File: src/rtl/scrambler_sequencer.sv
// Scrambler sequencer: drives the DATA-field scrambler (x^7+x^4+1, all-ones seed,
// free-running) across one PLCP DATA field.
// It emits SERVICE (16 zeros), then the PSDU, then TAIL (6 bits, forced to zero after
// scrambling), then PAD bits until the field fills a whole number of OFDM symbols.
//
// Ports:
//   Clock, Reset      - system clock, asynchronous active-high reset
//   Start             - frame request, sampled only in IDLE
//   Length, Dbps      - PSDU octet count and data bits per symbol, latched on Start
//   Data_Bit/Valid    - serialised PSDU bits from upstream
//   Data_Ready        - PSDU bit consumed this cycle (combinational, state == PSDU)
//   Scr_Reset         - registered scrambler reset (high whenever idle)
//   Scr_Input         - scrambler data input
//   Scr_Output        - scrambler data output (combinational)
//   Out_Bit/Out_Valid - DATA-field bit stream to the convolutional encoder
//   Busy, Done        - not idle / one-cycle end-of-frame pulse
//   Underrun          - one-cycle pulse when upstream starves the PSDU phase
module scrambler_sequencer #(
  parameter int unsigned LENGTH_WIDTH = 12,
  parameter int unsigned DBPS_WIDTH   = 8
) (
  input  logic                    Clock,
  input  logic                    Reset,
  input  logic                    Start,
  input  logic [LENGTH_WIDTH-1:0] Length,
  input  logic [DBPS_WIDTH-1:0]   Dbps,
  input  logic                    Data_Bit,
  input  logic                    Data_Valid,
  output logic                    Data_Ready,
  output logic                    Scr_Reset,
  output logic                    Scr_Input,
  input  logic                    Scr_Output,
  output logic                    Out_Bit,
  output logic                    Out_Valid,
  output logic                    Busy,
  output logic                    Done,
  output logic                    Underrun
);

  // Wide enough for Length*8 at maximum Length.
  localparam int unsigned CntWidth = LENGTH_WIDTH + 3;

  typedef enum logic [2:0] {
    StIdle,
    StService,
    StPsdu,
    StTail,
    StPad,
    StDone
  } state_e;

  state_e                  state_q, state_d;
  logic [LENGTH_WIDTH-1:0] length_q, length_d;
  logic [DBPS_WIDTH-1:0]   dbps_q, dbps_d;
  logic [CntWidth-1:0]     bit_cnt_q, bit_cnt_d;
  logic [DBPS_WIDTH-1:0]   sym_cnt_q, sym_cnt_d;
  logic                    scr_reset_q, scr_reset_d;

  logic [CntWidth-1:0]   psdu_bits;
  logic                  psdu_last;
  logic [DBPS_WIDTH-1:0] sym_cnt_inc;
  logic                  pass_scr;  // Out_Bit follows the scrambler output this cycle

  assign psdu_bits   = {length_q, 3'b000};
  assign psdu_last   = (bit_cnt_q == psdu_bits - CntWidth'(1));
  // Symbol counter value after this cycle's increment, wrapping at Dbps-1.
  assign sym_cnt_inc = (sym_cnt_q == dbps_q - DBPS_WIDTH'(1)) ? '0 : sym_cnt_q + DBPS_WIDTH'(1);

  always_comb begin
    state_d    = state_q;
    length_d   = length_q;
    dbps_d     = dbps_q;
    bit_cnt_d  = bit_cnt_q;
    sym_cnt_d  = sym_cnt_q;
    Out_Valid  = 1'b0;
    pass_scr   = 1'b0;
    Data_Ready = 1'b0;
    Scr_Input  = 1'b0;
    Underrun   = 1'b0;
    Done       = 1'b0;

    unique case (state_q)
      StIdle: begin
        if (Start) begin
          length_d  = Length;
          dbps_d    = Dbps;
          bit_cnt_d = '0;
          sym_cnt_d = '0;
          state_d   = StService;
        end
      end
      StService: begin
        Out_Valid = 1'b1;
        pass_scr  = 1'b1;
        if (bit_cnt_q == CntWidth'(15)) begin
          bit_cnt_d = '0;
          state_d   = (length_q == '0) ? StTail : StPsdu;
        end else begin
          bit_cnt_d = bit_cnt_q + CntWidth'(1);
        end
      end
      StPsdu: begin
        Data_Ready = 1'b1;
        Scr_Input  = Data_Bit;
        if (Data_Valid) begin
          Out_Valid = 1'b1;
          pass_scr  = 1'b1;
          if (psdu_last) begin
            bit_cnt_d = '0;
            state_d   = StTail;
          end else begin
            bit_cnt_d = bit_cnt_q + CntWidth'(1);
          end
        end else begin
          // Starved mid-PSDU: the field cannot be resumed because the scrambler free-runs.
          Underrun = 1'b1;
          state_d  = StIdle;
        end
      end
      StTail: begin
        Out_Valid = 1'b1;
        if (bit_cnt_q == CntWidth'(5)) begin
          bit_cnt_d = '0;
          state_d   = (sym_cnt_inc == '0) ? StDone : StPad;
        end else begin
          bit_cnt_d = bit_cnt_q + CntWidth'(1);
        end
      end
      StPad: begin
        Out_Valid = 1'b1;
        pass_scr  = 1'b1;
        if (sym_cnt_inc == '0) begin
          state_d = StDone;
        end
      end
      StDone: begin
        Done    = 1'b1;
        state_d = StIdle;
      end
      default: state_d = StIdle;
    endcase

    if (Out_Valid) begin
      sym_cnt_d = sym_cnt_inc;
    end
  end

  // Registered so the scrambler is released exactly on the first SERVICE cycle.
  assign scr_reset_d = (state_d == StIdle);

  always_ff @(posedge Clock or posedge Reset) begin
    if (Reset) begin
      state_q     <= StIdle;
      length_q    <= '0;
      dbps_q      <= '0;
      bit_cnt_q   <= '0;
      sym_cnt_q   <= '0;
      scr_reset_q <= 1'b1;
    end else begin
      state_q     <= state_d;
      length_q    <= length_d;
      dbps_q      <= dbps_d;
      bit_cnt_q   <= bit_cnt_d;
      sym_cnt_q   <= sym_cnt_d;
      scr_reset_q <= scr_reset_d;
    end
  end

  assign Scr_Reset = scr_reset_q;
  assign Out_Bit   = pass_scr & Scr_Output;
  assign Busy      = (state_q != StIdle);

endmodule

File: config.mk
export PLATFORM = ihp-sg13g2
export DESIGN_NAME = scrambler_sequencer
export DESIGN_NICKNAME = d
export VERILOG_FILES = /design/src/rtl/scrambler_sequencer.sv
export SDC_FILE = /design/constraint.sdc
export NUM_CORES = 1
export LEC_CHECK = 0
export BUFFER_PORTS_ARGS = -buffer_cell sg13g2_buf_2
export CORE_UTILIZATION = 50
export CTS_CLUSTER_SIZE = 6
export DETAILED_ROUTE_END_ITERATION = 10
export PLACE_DENSITY = 0.78
export SLEW_MARGIN = 5
export SYNTH_ARGS = -nofsm -noshare
export SYNTH_HDL_FRONTEND = slang
export SYNTH_SLANG_ARGS = --single-unit
export TNS_END_PERCENT = 1
File: constraint.sdc
create_clock -name Clock -period 1.4 [get_ports Clock]
set_clock_uncertainty 0.1 [all_clocks]
set_input_delay 0.35 -clock Clock [delete_from_list [all_inputs] [get_ports Clock]]
set_output_delay 0.35 -clock Clock [all_outputs]
set_load 0.02 [all_outputs]
Word level (Yosys, flattened, before mapping):

Cells that the tools add are included.

* register bits: 47
* latch bits: 0
* memory bits (writable): 0
* bits in read-only memories: 0
* input port bits: 26
* word-level logic and storage cells: 62
* memories: 0

* add/sub/neg operators: 4
* multiply operators: 0
* div/mod/pow operators: 0
* order comparisons: 0
* eq/ne operators: 11
* shift-type cells: 0
* mux-type cells: 27
* bitwise operators: 1
* reductions and logical operators: 13

Operators by type and width (number)
* $mux 15: 5
* $pmux 15 s4: 1
* $mux 8: 4
* $mux 3: 6
* $add 15x1->15 const B: 1
* $eq 15x15->1: 1
* $eq 15x3->1 const B: 1
* $eq 15x4->1 const B: 1
* $pmux 3 s5: 1
* $sub 15x1->15 const B: 1
* $logic_not 12->1: 1
* $add 8x1->8 const B: 1
* $eq 8x8->1: 1
* $logic_not 8->1: 1
* $mux 1: 8
* $sub 8x1->8 const B: 1
* $eq 3x2->1 const B: 2
* $eq 3x3->1 const B: 2
* $logic_not 3->1: 2
* $ne 2x2->1 const B: 2
* $pmux 1 s2: 2
* $reduce_and 2->1: 2
* $reduce_bool 2->1: 2
* $reduce_bool 4->1: 1
* 6 further kinds: 6

Logic depth before layout (Yosys ltp):

Gate-level depths: netlist of the first run.

* depth after elaboration: 8
* gate-level depth with buffers: 9

Worst setup path before layout of the first run:

Ideal clock, no wire load.

* path type: input -> register
* from: input port Data_Valid
* to: register bit_cnt_q[14]
* library setup time: 0.116 ns
* data arrival time: 1.327 ns
* data required time: 1.184 ns
* slack: -0.143 ns
* stages on the path: 7
* cell sequence: a21oi_1 a21o_1 nor3_1 nand4_1 nor2_1 xor2_1 and2_1

* longest elaborated chain between the ends: 2

Ends and longest elaborated chain
* start: declaration: RTL line 28 `input logic Data_Valid,`
* $ne 2x2->1 (no source line)
* $reduce_and 3->1 (no source line)
* end signal: assignment: RTL line 163 `bit_cnt_q <= bit_cnt_d;`
* end: declaration: RTL line 55 `logic [CntWidth-1:0] bit_cnt_q, bit_cnt_d;`

No other way between the ends.
A chain may end at the register's enable or synchronous reset.

Worst setup path after layout of the first run:

* from: register length_q[3]
* to: register bit_cnt_q[13]

* longest elaborated chain between the ends: 5

Ends and longest elaborated chain
* start: declaration: RTL line 53 `logic [LENGTH_WIDTH-1:0] length_q, length_d;`
* start signal: assignment: RTL line 161 `length_q <= length_d;`
* $sub 15x1->15: RTL line 65 `assign psdu_last = (bit_cnt_q == psdu_bits - CntWidth'(1));`
* $eq 15x15->1: RTL line 65
* $mux 15: RTL line 108 `if (psdu_last) begin`
* $mux 15: RTL line 105 `if (Data_Valid) begin`
* $pmux 15 s4: RTL line 82 `unique case (state_q)`

No other way between the ends. The select of a mux whose other input is x is not followed.

==> results of run 1 <==
state kept, by name, summed over array words and instances, names as in the netlist:
name / flops
dbps_q: 8
sym_cnt_q: 8
bit_cnt_q: 15
state_q: 3
Scr_Reset: 1
length_q: 12
power breakdown:
group	total [W]	switching (W)	internal [W]
Combinational	0.00229	0.00110	0.00119
Sequential	0.00274	0.000280	0.00246
Clock	0.000588	0.000309	0.000279
cell families after synthesis:
kind of cell	Yosys count	synth area share, %
AO/OA/AOI/OAI	51	10.1
AND/OR/NAND/NOR	154	26.6
buffers and inverters	31	4.51
XOR/XNOR	25	6.83
multiplexers	25	8.57
flip-flops	47	43.3
metal layers:
layer / up-vias / global-route usage, % / routed length (microns) / part of all wire, %
Metal5: - / 0 / 57 / 0.52
Metal4: 8 / 0.292 / 621 / 5.6
Metal3: 111 / 11.5 / 4480 / 40
Metal2: 1321 / 20.2 / 5910 / 53
Metal1: 1499 / - / - / -
through the flow:
step                      power, W  setup slack, ps  setup TNS, ps
final                      0.00562             -283          -3890
after detailed placement   0.00476             -230          -3250
after CTS                  0.00543             -182          -2710
after floorplan            0.00406             -106          -4890
after global placement     0.00468             -167          -2280
after global routing       0.00594             -344          -5800
cell type report:
| class | count | area (sq um) |
|---|---|---|
| clock buffer | 14 | 167 |
| clock inverter | 1 | 5.44 |
| fill | 515 | 3360 |
| inverter | 21 | 114 |
| multi-input combinational | 255 | 2870 |
| sequential | 47 | 2320 |
| timing repair buffer | 143 | 1260 |
what timing repair did:
action                     CTS  global route
pin swaps                   11             9
setup buffers                2             3
setup endpoints to repair   27            29
resized for setup           19            25
worst paths after layout:
check                                              from                        end  slack (ps)  cells past startpoint
worst min-delay path                            Dbps[6]      dbps_q[6]$_DFFE_PP0P_         210                      2
worst max-delay path            length_q[3]$_DFFE_PP0P_  bit_cnt_q[13]$_DFFE_PP0P_        -280                     10
max in group asynchronous                         Reset   bit_cnt_q[0]$_DFFE_PP0P_         490                      4
min in group asynchronous                         Reset      dbps_q[1]$_DFFE_PP0P_         390                      2
worst max register to register  length_q[3]$_DFFE_PP0P_  bit_cnt_q[13]$_DFFE_PP0P_        -280                     10
worst min register to register    dbps_q[7]$_DFFE_PP0P_      dbps_q[7]$_DFFE_PP0P_         240                      1
worst max-delay path: stages, from the launching register on:
cell and delay (ps):
sg13g2_dfrbpq_2 200, sg13g2_buf_8 80, sg13g2_or4_2 250, sg13g2_nor4_2 170, sg13g2_a221oi_1 70, sg13g2_or4_1 170
sg13g2_a221oi_1 160, sg13g2_o21ai_1 140, sg13g2_buf_1 100, sg13g2_buf_2 80, sg13g2_and2_1 70
cells in the mapped netlist (all sizes together):
cell,number
nor4,8
a22oi,6
nand3,11
nand2b,13
nor2,27
a221oi,7
or2,6
and2,18
nor2b,13
and3,5
xnor2,17
nor3,11
buf,10
dfrbpq,47
a21oi,12
mux2,25
or3,3
a21o,6
or4,3
inv,21
nand4,16
nand2,20
xor2,8
o21ai,20
==> impl_summary.txt, run 1 <==
----------------------------------------------------
[Final layout]
  Share of the core filled with cells ... 66.7%
  Commonest cells after routing, fill and taps aside ... 92 x sg13g2_buf_1, 47 x sg13g2_buf_2, 40 x sg13g2_dfrbpq_1, 24 x sg13g2_mux2_1, 23 x sg13g2_nor2_1
  Most common library cell in the layout ignoring fill and taps ... sg13g2_buf_1
  Layout Cell Area excl Fill ... 6730 sq um
  Final cell count without fillers ... 481
  Area added between synthesis and finish ... 26.7%
  Fraction of final layout cells with drive strength greater than 1 ... 19.5%
  Number of diodes added for antenna fixing ... 0
  Post-layout net count ... 503

[STA]
  Least-Margin Pin Slew ... 262 ps
  Worst hold slack ... 212 ps
  Final Critical Period ... 1680 ps
  Setup-violating endpoint count in the final report ... 23
  Max_slew headroom ... 89.5%
  Fmax ... 594 MHz
  Period utilization ... 120%
  Final hold vios ... 0
  RSZ-0062 raised after global routing ... yes
  Minimum setup slack in the final design ... -283 ps
  Max-fanout violation count ... 0
  Slew Limit Fails ... 0

[Worst setup path]
  Worst setup EP type ... flop
  Kind of launch point of the worst setup path ... flop
  Required time of the critical path ... 1420 ps
  Largest fanout of any net on the critical path ... 3
  Arr. time, crit path ... 1700 ps
  Worst setup path category ... reg2reg

[Placed design]
  Number of placed instances with taps included ... 461
  Number of port buffers ... 33
  Final GP Congestion ... 0.492
  Cell area reported after detailed placement ... 6300 sq um
  Half-perimeter wire length after placement ... 8330 microns

[Synth]
  Syn nets ... 359
  Fraction of post-synthesis cell area in the top cell type by area ... 43.3%
  Count of cell types in the netlist ... 30
  Biggest area contributors in the synthesized netlist ... sg13g2_dfrbpq_1 43%, sg13g2_mux2_1 8.2%, sg13g2_xnor2_1 4.6%
  Library cell occupying the most area in the post-synthesis netlist ... sg13g2_dfrbpq_1
  Number of register bits inferred by synthesis ... 47
  Gate count of the mapped netlist ... 333
  Synth Area per Inst ... 16.0 sq um
  Sequential fraction of the synthesis area ... 43.3%
  Yosys warnings ... 1
  Cell area after synthesis ... 5310 sq um

[Detailed routing]
  Wire length per cell ... 23.0 microns
  Routed via count divided by cell count ... 6.11
  DRC errors left ... 0
  Residual antenna-violating net count after detailed routing ... 0
  1st-pass router iterations ... 4
  Drt total wl ... 11100 microns
  Iteration-0 DRC Markers ... 195
  Vias ... 2939

[Floorplanning]
  Height of the die ... 138 microns
  Placeable Area ... 10100 sq um
  # IOs ... 34
  Initial standard-cell utilization of the core ... 52.6%
  Total number of tap cells ... 0
  Width of the chip ... 138 microns
  DIE AREA ... 19100 sq um
  Number of placement rows ... 26

[Clock tree]
  Clk pin slew, worst setup/hold paths ... 50 ps
  Clock root buffer ... sg13g2_buf_4
  Max Buffers Root-to-Sink ... 2
  Hold bufs inserted after CTS ... 0
  Count of H-tree levels built during CTS ... 3
  Number of sinks handled by clock tree synthesis ... 47
  Clock tree from TritonCTS ... built
  Worst-Skew Late Latency ... 230 ps
  Number of buffers added by the clock tree synthesis step ... 9

[GRT]
  First-pass GRT wire length ... 17200 microns
  Global-route usage over all layers ... 7.72%
  Number of global-route vias before repair ... 2905
  Antenna violations before repair ... 0
  Total overflow reported by the global router ... 0
  Maximum number of pins on one net before global-route repair ... 9

[Pwr]
  P per Cell Area ... 835 nW/um^2
  Maximum vdd drop ... 7.34 mV
  Leak Pwr ... 249 nW

[Flow run]
  Maximum capacitance violations ... 0

[Outcome]
  Status ... finished with violations
  Violated checks ... negative setup slack

[Min path]
  Min-delay worst type ... in2reg

----------------------------------------------------
No activity file was read; power rests on OpenSTA's default activity.
==> run 2, diff against run 1 <==
- SETUP_SLACK_MARGIN: default -> 0.3
==> impl_summary.txt, run 2 (synthesis gave the netlist of run 1 again) <==
----------------------------------------------------
[Pwr]
  Sequential Power Share ... 48.6% (was 48.8%)
  Leak Pwr ... 248 nW (was 249 nW)
  Combinational group share of total power ... 40.8% (about the same)
  P per Cell Area ... 832 nW/um^2 (was 835 nW/um^2)
  Net Switching ... 0.00169 W (about the same)
  Maximum vdd drop ... 7.15 mV (was 7.34 mV)
  Sw Ratio ... 30.0% (about the same)
  Internal power contribution ... 0.00394 W (was 0.00393 W)
  Clk pwr share ... 10.6% (was 10.5%)

[Final layout]
  Layout Cell Area excl Fill ... 6760 sq um (was 6730 sq um)
  Commonest cells after routing, fill and taps aside ... 91 x sg13g2_buf_1, 46 x sg13g2_buf_2, 41 x sg13g2_dfrbpq_1, 24 x sg13g2_mux2_1, 23 x sg13g2_nor2_1 (was 92 x sg13g2_buf_1, 47 x sg13g2_buf_2, 40 x sg13g2_dfrbpq_1, 24 x sg13g2_mux2_1, 23 x sg13g2_nor2_1)
  Area added between synthesis and finish ... 27.3% (was 26.7%)
  Most common library cell in the layout ignoring fill and taps ... sg13g2_buf_1 (unchanged)
  Number of diodes added for antenna fixing ... 0 (unchanged)
  Fraction of final layout cells with drive strength greater than 1 ... 20.0% (was 19.5%)
  Largest registers ... bit_cnt_q: 15 flops, length_q: 12 flops (unchanged)
  Register with the highest flop count ... bit_cnt_q (unchanged)
  Final cell count without fillers ... 481 (unchanged)
  Post-layout net count ... 503 (unchanged)
  Max FFs per register ... 15 (unchanged)
  Share of the core filled with cells ... 67.0% (was 66.7%)

[Floorplanning]
  Total number of tap cells ... 0 (unchanged)
  Number of placement rows ... 26 (unchanged)
  Initial standard-cell utilization of the core ... 52.6% (unchanged)
  Placeable Area ... 10100 sq um (unchanged)
  DIE AREA ... 19100 sq um (unchanged)
  Width of the chip ... 138 microns (unchanged)
  # IOs ... 34 (unchanged)
  Height of the die ... 138 microns (unchanged)

[STA]
  Max_slew headroom ... 89.5% (about the same)
  Least-Margin Pin Slew ... 262 ps (about the same)
  Final hold vios ... 0 (unchanged)
  Minimum setup slack in the final design ... -236 ps (was -283 ps)
  Max-fanout violation count ... 0 (unchanged)
  Slew Limit Fails ... 0 (unchanged)
  RSZ-0062 raised after global routing ... yes (unchanged)
  Final Critical Period ... 1640 ps (was 1680 ps)
  Worst hold slack ... 206 ps (was 212 ps)
  Setup-violating endpoint count in the final report ... 23 (unchanged)
  Fmax ... 611 MHz (was 594 MHz)
  Period utilization ... 117% (was 120%)
  Setup TNS after final layout ... -3200 ps (was -3890 ps)

[Worst setup path]
  Worst setup path category ... reg2reg (unchanged)
  Worst-case register-to-register setup slack ... -240 ps (was -280 ps)
  Cell type of the slowest stage on the worst timing path ... sg13g2_or4_2 (unchanged)
  Worst reg2reg path depth ... 10 (unchanged)
  Crit-path most repeated cell ... sg13g2_a221oi_1 (unchanged)
  FF-to-FF End ... bit_cnt_q[13]$_DFFE_PP0P_ (unchanged)
  Startpoint of the lowest-slack register-to-register path ... length_q[3]$_DFFE_PP0P_ (unchanged)
  Largest fanout of any net on the critical path ... 3 (unchanged)
  Cell-by-cell listing of the critical path ... buf_8, or4_2, nor4_2, a221oi_1, or4_1, a221oi_1, o21ai_1, buf_1, buf_2, and2_1 (unchanged)
  Kind of launch point of the worst setup path ... flop (unchanged)
  Maximum single-stage delay on the critical path ... 250 ps (about the same)
  Worst setup EP type ... flop (unchanged)
  Arr. time, crit path ... 1660 ps (was 1700 ps)
  Required time of the critical path ... 1420 ps (about the same)

[Detailed routing]
  Routed via count divided by cell count ... 6.03 (was 6.11)
  DRC errors left ... 0 (unchanged)
  Vias ... 2902 (was 2939)
  Residual antenna-violating net count after detailed routing ... 0 (unchanged)
  Wire length the detailed router placed on Metal2 ... 5970 microns (was 5910 microns)
  Iteration-0 DRC Markers ... 200 (was 195)
  Wire length per cell ... 22.7 microns (was 23.0 microns)
  Drt total wl ... 10900 microns (was 11100 microns)
  1st-pass router iterations ... 4 (unchanged)
  Amount of wire on Metal3 after detailed routing ... 4550 microns (was 4480 microns)
  Metal4 wire len ... 387 microns (was 621 microns)

[Clock tree]
  Worst-Skew Late Latency ... 230 ps (about the same)
  Count of H-tree levels built during CTS ... 3 (unchanged)
  Clk pin slew, worst setup/hold paths ... 50 ps (about the same)
  Clock root buffer ... sg13g2_buf_4 (unchanged)
  Number of buffers added by the clock tree synthesis step ... 9 (unchanged)
  Number of sinks handled by clock tree synthesis ... 47 (unchanged)
  Max Buffers Root-to-Sink ... 2 (unchanged)
  Clock tree from TritonCTS ... built (unchanged)

[GRT]
  Global-route usage over all layers ... 7.74% (was 7.72%)
  First-pass GRT wire length ... 17200 microns (about the same)
  Maximum number of pins on one net before global-route repair ... 9 (unchanged)
  Number of global-route vias before repair ... 2904 (was 2905)
  Total overflow reported by the global router ... 0 (unchanged)
  Antenna violations before repair ... 0 (unchanged)

[Placed design]
  Number of port buffers ... 33 (unchanged)
  Half-perimeter wire length after placement ... 8330 microns (unchanged)
  Final GP Congestion ... 0.492 (unchanged)
  Cell area reported after detailed placement ... 6300 sq um (unchanged)
  Number of placed instances with taps included ... 461 (unchanged)

[Min path]
  Capture endpoint of the worst hold path ... dbps_q[6]$_DFFE_PP0P_ (unchanged)
  Hold Path Depth ... 2 (unchanged)
  Min-delay worst type ... in2reg (unchanged)
  Startpoint of the worst hold path ... Dbps[6] (unchanged)

[Outcome]
  Violated checks ... negative setup slack (unchanged)
  Status ... finished with violations (unchanged)

[Flow run]
  Maximum capacitance violations ... 0 (unchanged)

----------------------------------------------------
run 2: how the worst max path moves through the flow:
stage / to / cells past startpoint / start
finish: bit_cnt_q[13]$_DFFE_PP0P_ / 10 / length_q[3]$_DFFE_PP0P_
global route: bit_cnt_q[13]$_DFFE_PP0P_ / 10 / length_q[1]$_DFFE_PP0P_
CTS: bit_cnt_q[5]$_DFFE_PP0P_ / 9 / length_q[1]$_DFFE_PP0P_
detailed placement: bit_cnt_q[14]$_DFFE_PP0P_ / 10 / length_q[1]$_DFFE_PP0P_
global placement: bit_cnt_q[14]$_DFFE_PP0P_ / 9 / length_q[3]$_DFFE_PP0P_
floorplan: bit_cnt_q[11]$_DFFE_PP0P_ / 8 / length_q[1]$_DFFE_PP0P_
run 2: power by group through the flow:
stage / combinational, W / clock [W] / sequential, W
floorplan: 0.00134 / 0 / 0.00271
global placement: 0.00197 / 0 / 0.00272
detailed placement: 0.00204 / 0 / 0.00273
CTS: 0.00212 / 0.000604 / 0.00272
global route: 0.00251 / 0.000652 / 0.00278
finish: 0.00230 / 0.000594 / 0.00274
run 2: timing repair:
item                                   CTS  global route
setup endpoints to repair               53            53
pin swaps                               13            13
setup buffers                            2             3
hold buffers                             0             0
endpoints found under the hold margin    0             0
resized for setup                       24            24
run 2: through the flow:
step,power (W),worst slack (ps)
6_report,0.00563,-236
5_1_grt,0.00593,-295
4_1_cts,0.00545,-182
3_5_place_dp,0.00476,-230
3_3_place_gp,0.00468,-167
2_1_floorplan,0.00406,-106
run 2: layer usage:
| metal | global-route usage [%] | share of wire [%] | vias up |
|---|---|---|---|
| Metal4 | 0.292 | 3.6 | 0 |
| Metal2 | 20.3 | 55 | 1320 |
| Metal5 | 0 | 0 | - |
| Metal3 | 11.5 | 42 | 83 |
| Metal1 | - | - | 1499 |
run 2: worst max-delay path, delay by kind of cell, from the launching register on:
kind                   cells  cell delay (ps)
DFF                        1              200
and+or+nand+nor            4              660
buffers and inverters      3              250
AOI/OAI and AO/OA          3              320
run 2: final cells by class:
class / instances / area (sq um)
multi-input cells: 255 / 2880
clock inverters: 1 / 5.44
fillers: 510 / 3330
inverters: 21 / 116
flip-flops and latches: 47 / 2310
clock buffers: 14 / 167
repair buffers: 143 / 1280
==> run 3, diff against run 2 <==
- MAX_ROUTING_LAYER: default -> Metal4
==> impl_summary.txt, run 3 (synthesis gave the netlist of run 1 again) <==
----------------------------------------------------
[Worst setup path]
  Cell-by-cell listing of the critical path ... buf_8, or4_2, nor4_2, a221oi_1, or4_1, a221oi_1, o21ai_1, buf_1, buf_2, and2_1 (unchanged)
  Required time of the critical path ... 1420 ps (about the same)
  Kind of launch point of the worst setup path ... flop (unchanged)
  Worst setup path category ... reg2reg (unchanged)
  Largest fanout of any net on the critical path ... 3 (unchanged)
  Arr. time, crit path ... 1670 ps (was 1660 ps)
  Maximum single-stage delay on the critical path ... 250 ps (about the same)
  Worst setup EP type ... flop (unchanged)
  Crit-path most repeated cell ... sg13g2_a221oi_1 (unchanged)
  Cell type of the slowest stage on the worst timing path ... sg13g2_or4_2 (unchanged)

[Detailed routing]
  DRC errors left ... 0 (unchanged)
  Residual antenna-violating net count after detailed routing ... 0 (unchanged)
  Iteration-0 DRC Markers ... 220 (was 200)
  Vias ... 2924 (was 2902)
  Routed via count divided by cell count ... 6.08 (was 6.03)
  1st-pass router iterations ... 4 (unchanged)
  Wire length per cell ... 22.7 microns (about the same)
  Drt total wl ... 10900 microns (about the same)

[Clock tree]
  Count of H-tree levels built during CTS ... 3 (unchanged)
  Number of buffers added by the clock tree synthesis step ... 9 (unchanged)
  Clock tree from TritonCTS ... built (unchanged)
  Hold bufs inserted after CTS ... 0 (unchanged)
  Max Buffers Root-to-Sink ... 2 (unchanged)
  Clock root buffer ... sg13g2_buf_4 (unchanged)
  Clk pin slew, worst setup/hold paths ... 50 ps (about the same)
  Number of sinks handled by clock tree synthesis ... 47 (unchanged)
  Worst-Skew Late Latency ... 230 ps (about the same)

[Placed design]
  Pre-CTS worst setup slack ... -230 ps (unchanged)
  Final GP Congestion ... 0.609 (was 0.492)
  Number of placed instances with taps included ... 461 (unchanged)
  Number of port buffers ... 33 (unchanged)
  Half-perimeter wire length after placement ... 8330 microns (unchanged)

[STA]
  Period utilization ... 117% (about the same)
  Final hold vios ... 0 (unchanged)
  Fmax ... 608 MHz (was 611 MHz)
  Slew Limit Fails ... 0 (unchanged)
  Final Critical Period ... 1640 ps (about the same)
  Worst hold slack ... 207 ps (was 206 ps)
  Least-Margin Pin Slew ... 265 ps (was 262 ps)
  Max_slew headroom ... 89.4% (was 89.5%)
  Setup-violating endpoint count in the final report ... 23 (unchanged)
  RSZ-0062 raised after global routing ... yes (unchanged)
  Max-fanout violation count ... 0 (unchanged)
  Minimum setup slack in the final design ... -245 ps (was -236 ps)

[GRT]
  Metal3 usage ... 11.5% (about the same)
  Global-route usage over all layers ... 10.8% (was 7.74%)
  First-pass GRT wire length ... 17300 microns (was 17200 microns)
  Total overflow reported by the global router ... 0 (unchanged)
  Busiest metal layer after global routing ... Metal2 (unchanged)
  Maximum number of pins on one net before global-route repair ... 9 (unchanged)
  GRT Metal4 Usage ... 0.365% (was 0.292%)
  Number of global-route vias before repair ... 2935 (was 2904)
  Metal2 layer usage reported by global route ... 20.3% (about the same)
  Antenna violations before repair ... 0 (unchanged)

[Pwr]
  Maximum vdd drop ... 7.12 mV (was 7.15 mV)
  P per Cell Area ... 831 nW/um^2 (was 832 nW/um^2)
  Leak Pwr ... 248 nW (about the same)

[Floorplanning]
  Width of the chip ... 138 microns (unchanged)
  Number of placement rows ... 26 (unchanged)
  Height of the die ... 138 microns (unchanged)
  Placeable Area ... 10100 sq um (unchanged)
  Initial standard-cell utilization of the core ... 52.6% (unchanged)
  # IOs ... 34 (unchanged)
  DIE AREA ... 19100 sq um (unchanged)
  Total number of tap cells ... 0 (unchanged)

[Final layout]
  Commonest cells after routing, fill and taps aside ... 91 x sg13g2_buf_1, 46 x sg13g2_buf_2, 41 x sg13g2_dfrbpq_1, 24 x sg13g2_mux2_1, 23 x sg13g2_nor2_1 (unchanged)
  Fraction of final layout cells with drive strength greater than 1 ... 20.0% (unchanged)
  Final cell count without fillers ... 481 (unchanged)
  Share of the core filled with cells ... 67.0% (unchanged)
  Register with the highest flop count ... bit_cnt_q (unchanged)
  Area added between synthesis and finish ... 27.3% (unchanged)
  Number of diodes added for antenna fixing ... 0 (unchanged)
  Post-layout net count ... 503 (unchanged)
  Most common library cell in the layout ignoring fill and taps ... sg13g2_buf_1 (unchanged)
  Max FFs per register ... 15 (unchanged)
  Largest registers ... bit_cnt_q: 15 flops, length_q: 12 flops (unchanged)

[Flow run]
  Maximum capacitance violations ... 0 (unchanged)

[Outcome]
  Status ... finished with violations (unchanged)
  Violated checks ... negative setup slack (unchanged)

[Min path]
  Min-delay worst type ... in2reg (unchanged)

----------------------------------------------------
run 3: cell counts in the layout (fill, tap and decap cells not counted):
No cell type changed its count.
run 3: worst paths after layout:
path                                              start                         to  slack, ps  cells past startpoint
worst min-delay path                            Dbps[6]      dbps_q[6]$_DFFE_PP0P_        210                      2
worst min register to register    dbps_q[7]$_DFFE_PP0P_      dbps_q[7]$_DFFE_PP0P_        240                      1
min in group asynchronous                         Reset      dbps_q[1]$_DFFE_PP0P_        390                      2
worst max-delay path            length_q[3]$_DFFE_PP0P_  bit_cnt_q[13]$_DFFE_PP0P_       -240                     10
max in group asynchronous                         Reset   length_q[11]$_DFFE_PP0P_        500                      4
worst max register to register  length_q[3]$_DFFE_PP0P_  bit_cnt_q[13]$_DFFE_PP0P_       -240                     10
run 3: worst max-delay path: cells and delay by family (launching register included):
kind | cells | cell delay, ps
simple gates | 4 | 660
compound gates | 3 | 330
buf+inv | 3 | 260
flops | 1 | 200
run 3: per-stage QoR:
step           instance area [sq um]  power (W)  TNS, ps
2_1_floorplan                   5320    0.00406    -4890
3_3_place_gp                    6300    0.00468    -2280
3_5_place_dp                    6300    0.00476    -3250
4_1_cts                         6600    0.00545    -2710
5_1_grt                         6760    0.00594    -5050
6_report                        6760    0.00562    -3330
run 3: cell type report:
type	instances	area [sq um]
inverters	21	116
flip-flops and latches	47	2310
clock inverters	1	5.44
repair buffers	143	1280
clock buffers	14	167
multi-input cells	255	2880
fillers	510	3330
run 3: what timing repair did:
item | 4_1_cts | 5_1_grt
resized for setup | 24 | 24
pin swaps | 13 | 14
endpoints found under the setup margin | 53 | 53
setup buffers | 2 | 3
endpoints found under the hold margin | 0 | 0
run 3: metal layers:
metal	routed length, microns	up-vias
Metal1	-	1497
Metal2	6010	1348
Metal3	4540	79
Metal4	359	0
Metal5	0	-
run 3: where the power goes:
part           switching [W]  internal (W)
Clock               0.000312      0.000279
Combinational        0.00110       0.00120
Sequential          0.000276       0.00246
Total                0.00168       0.00394
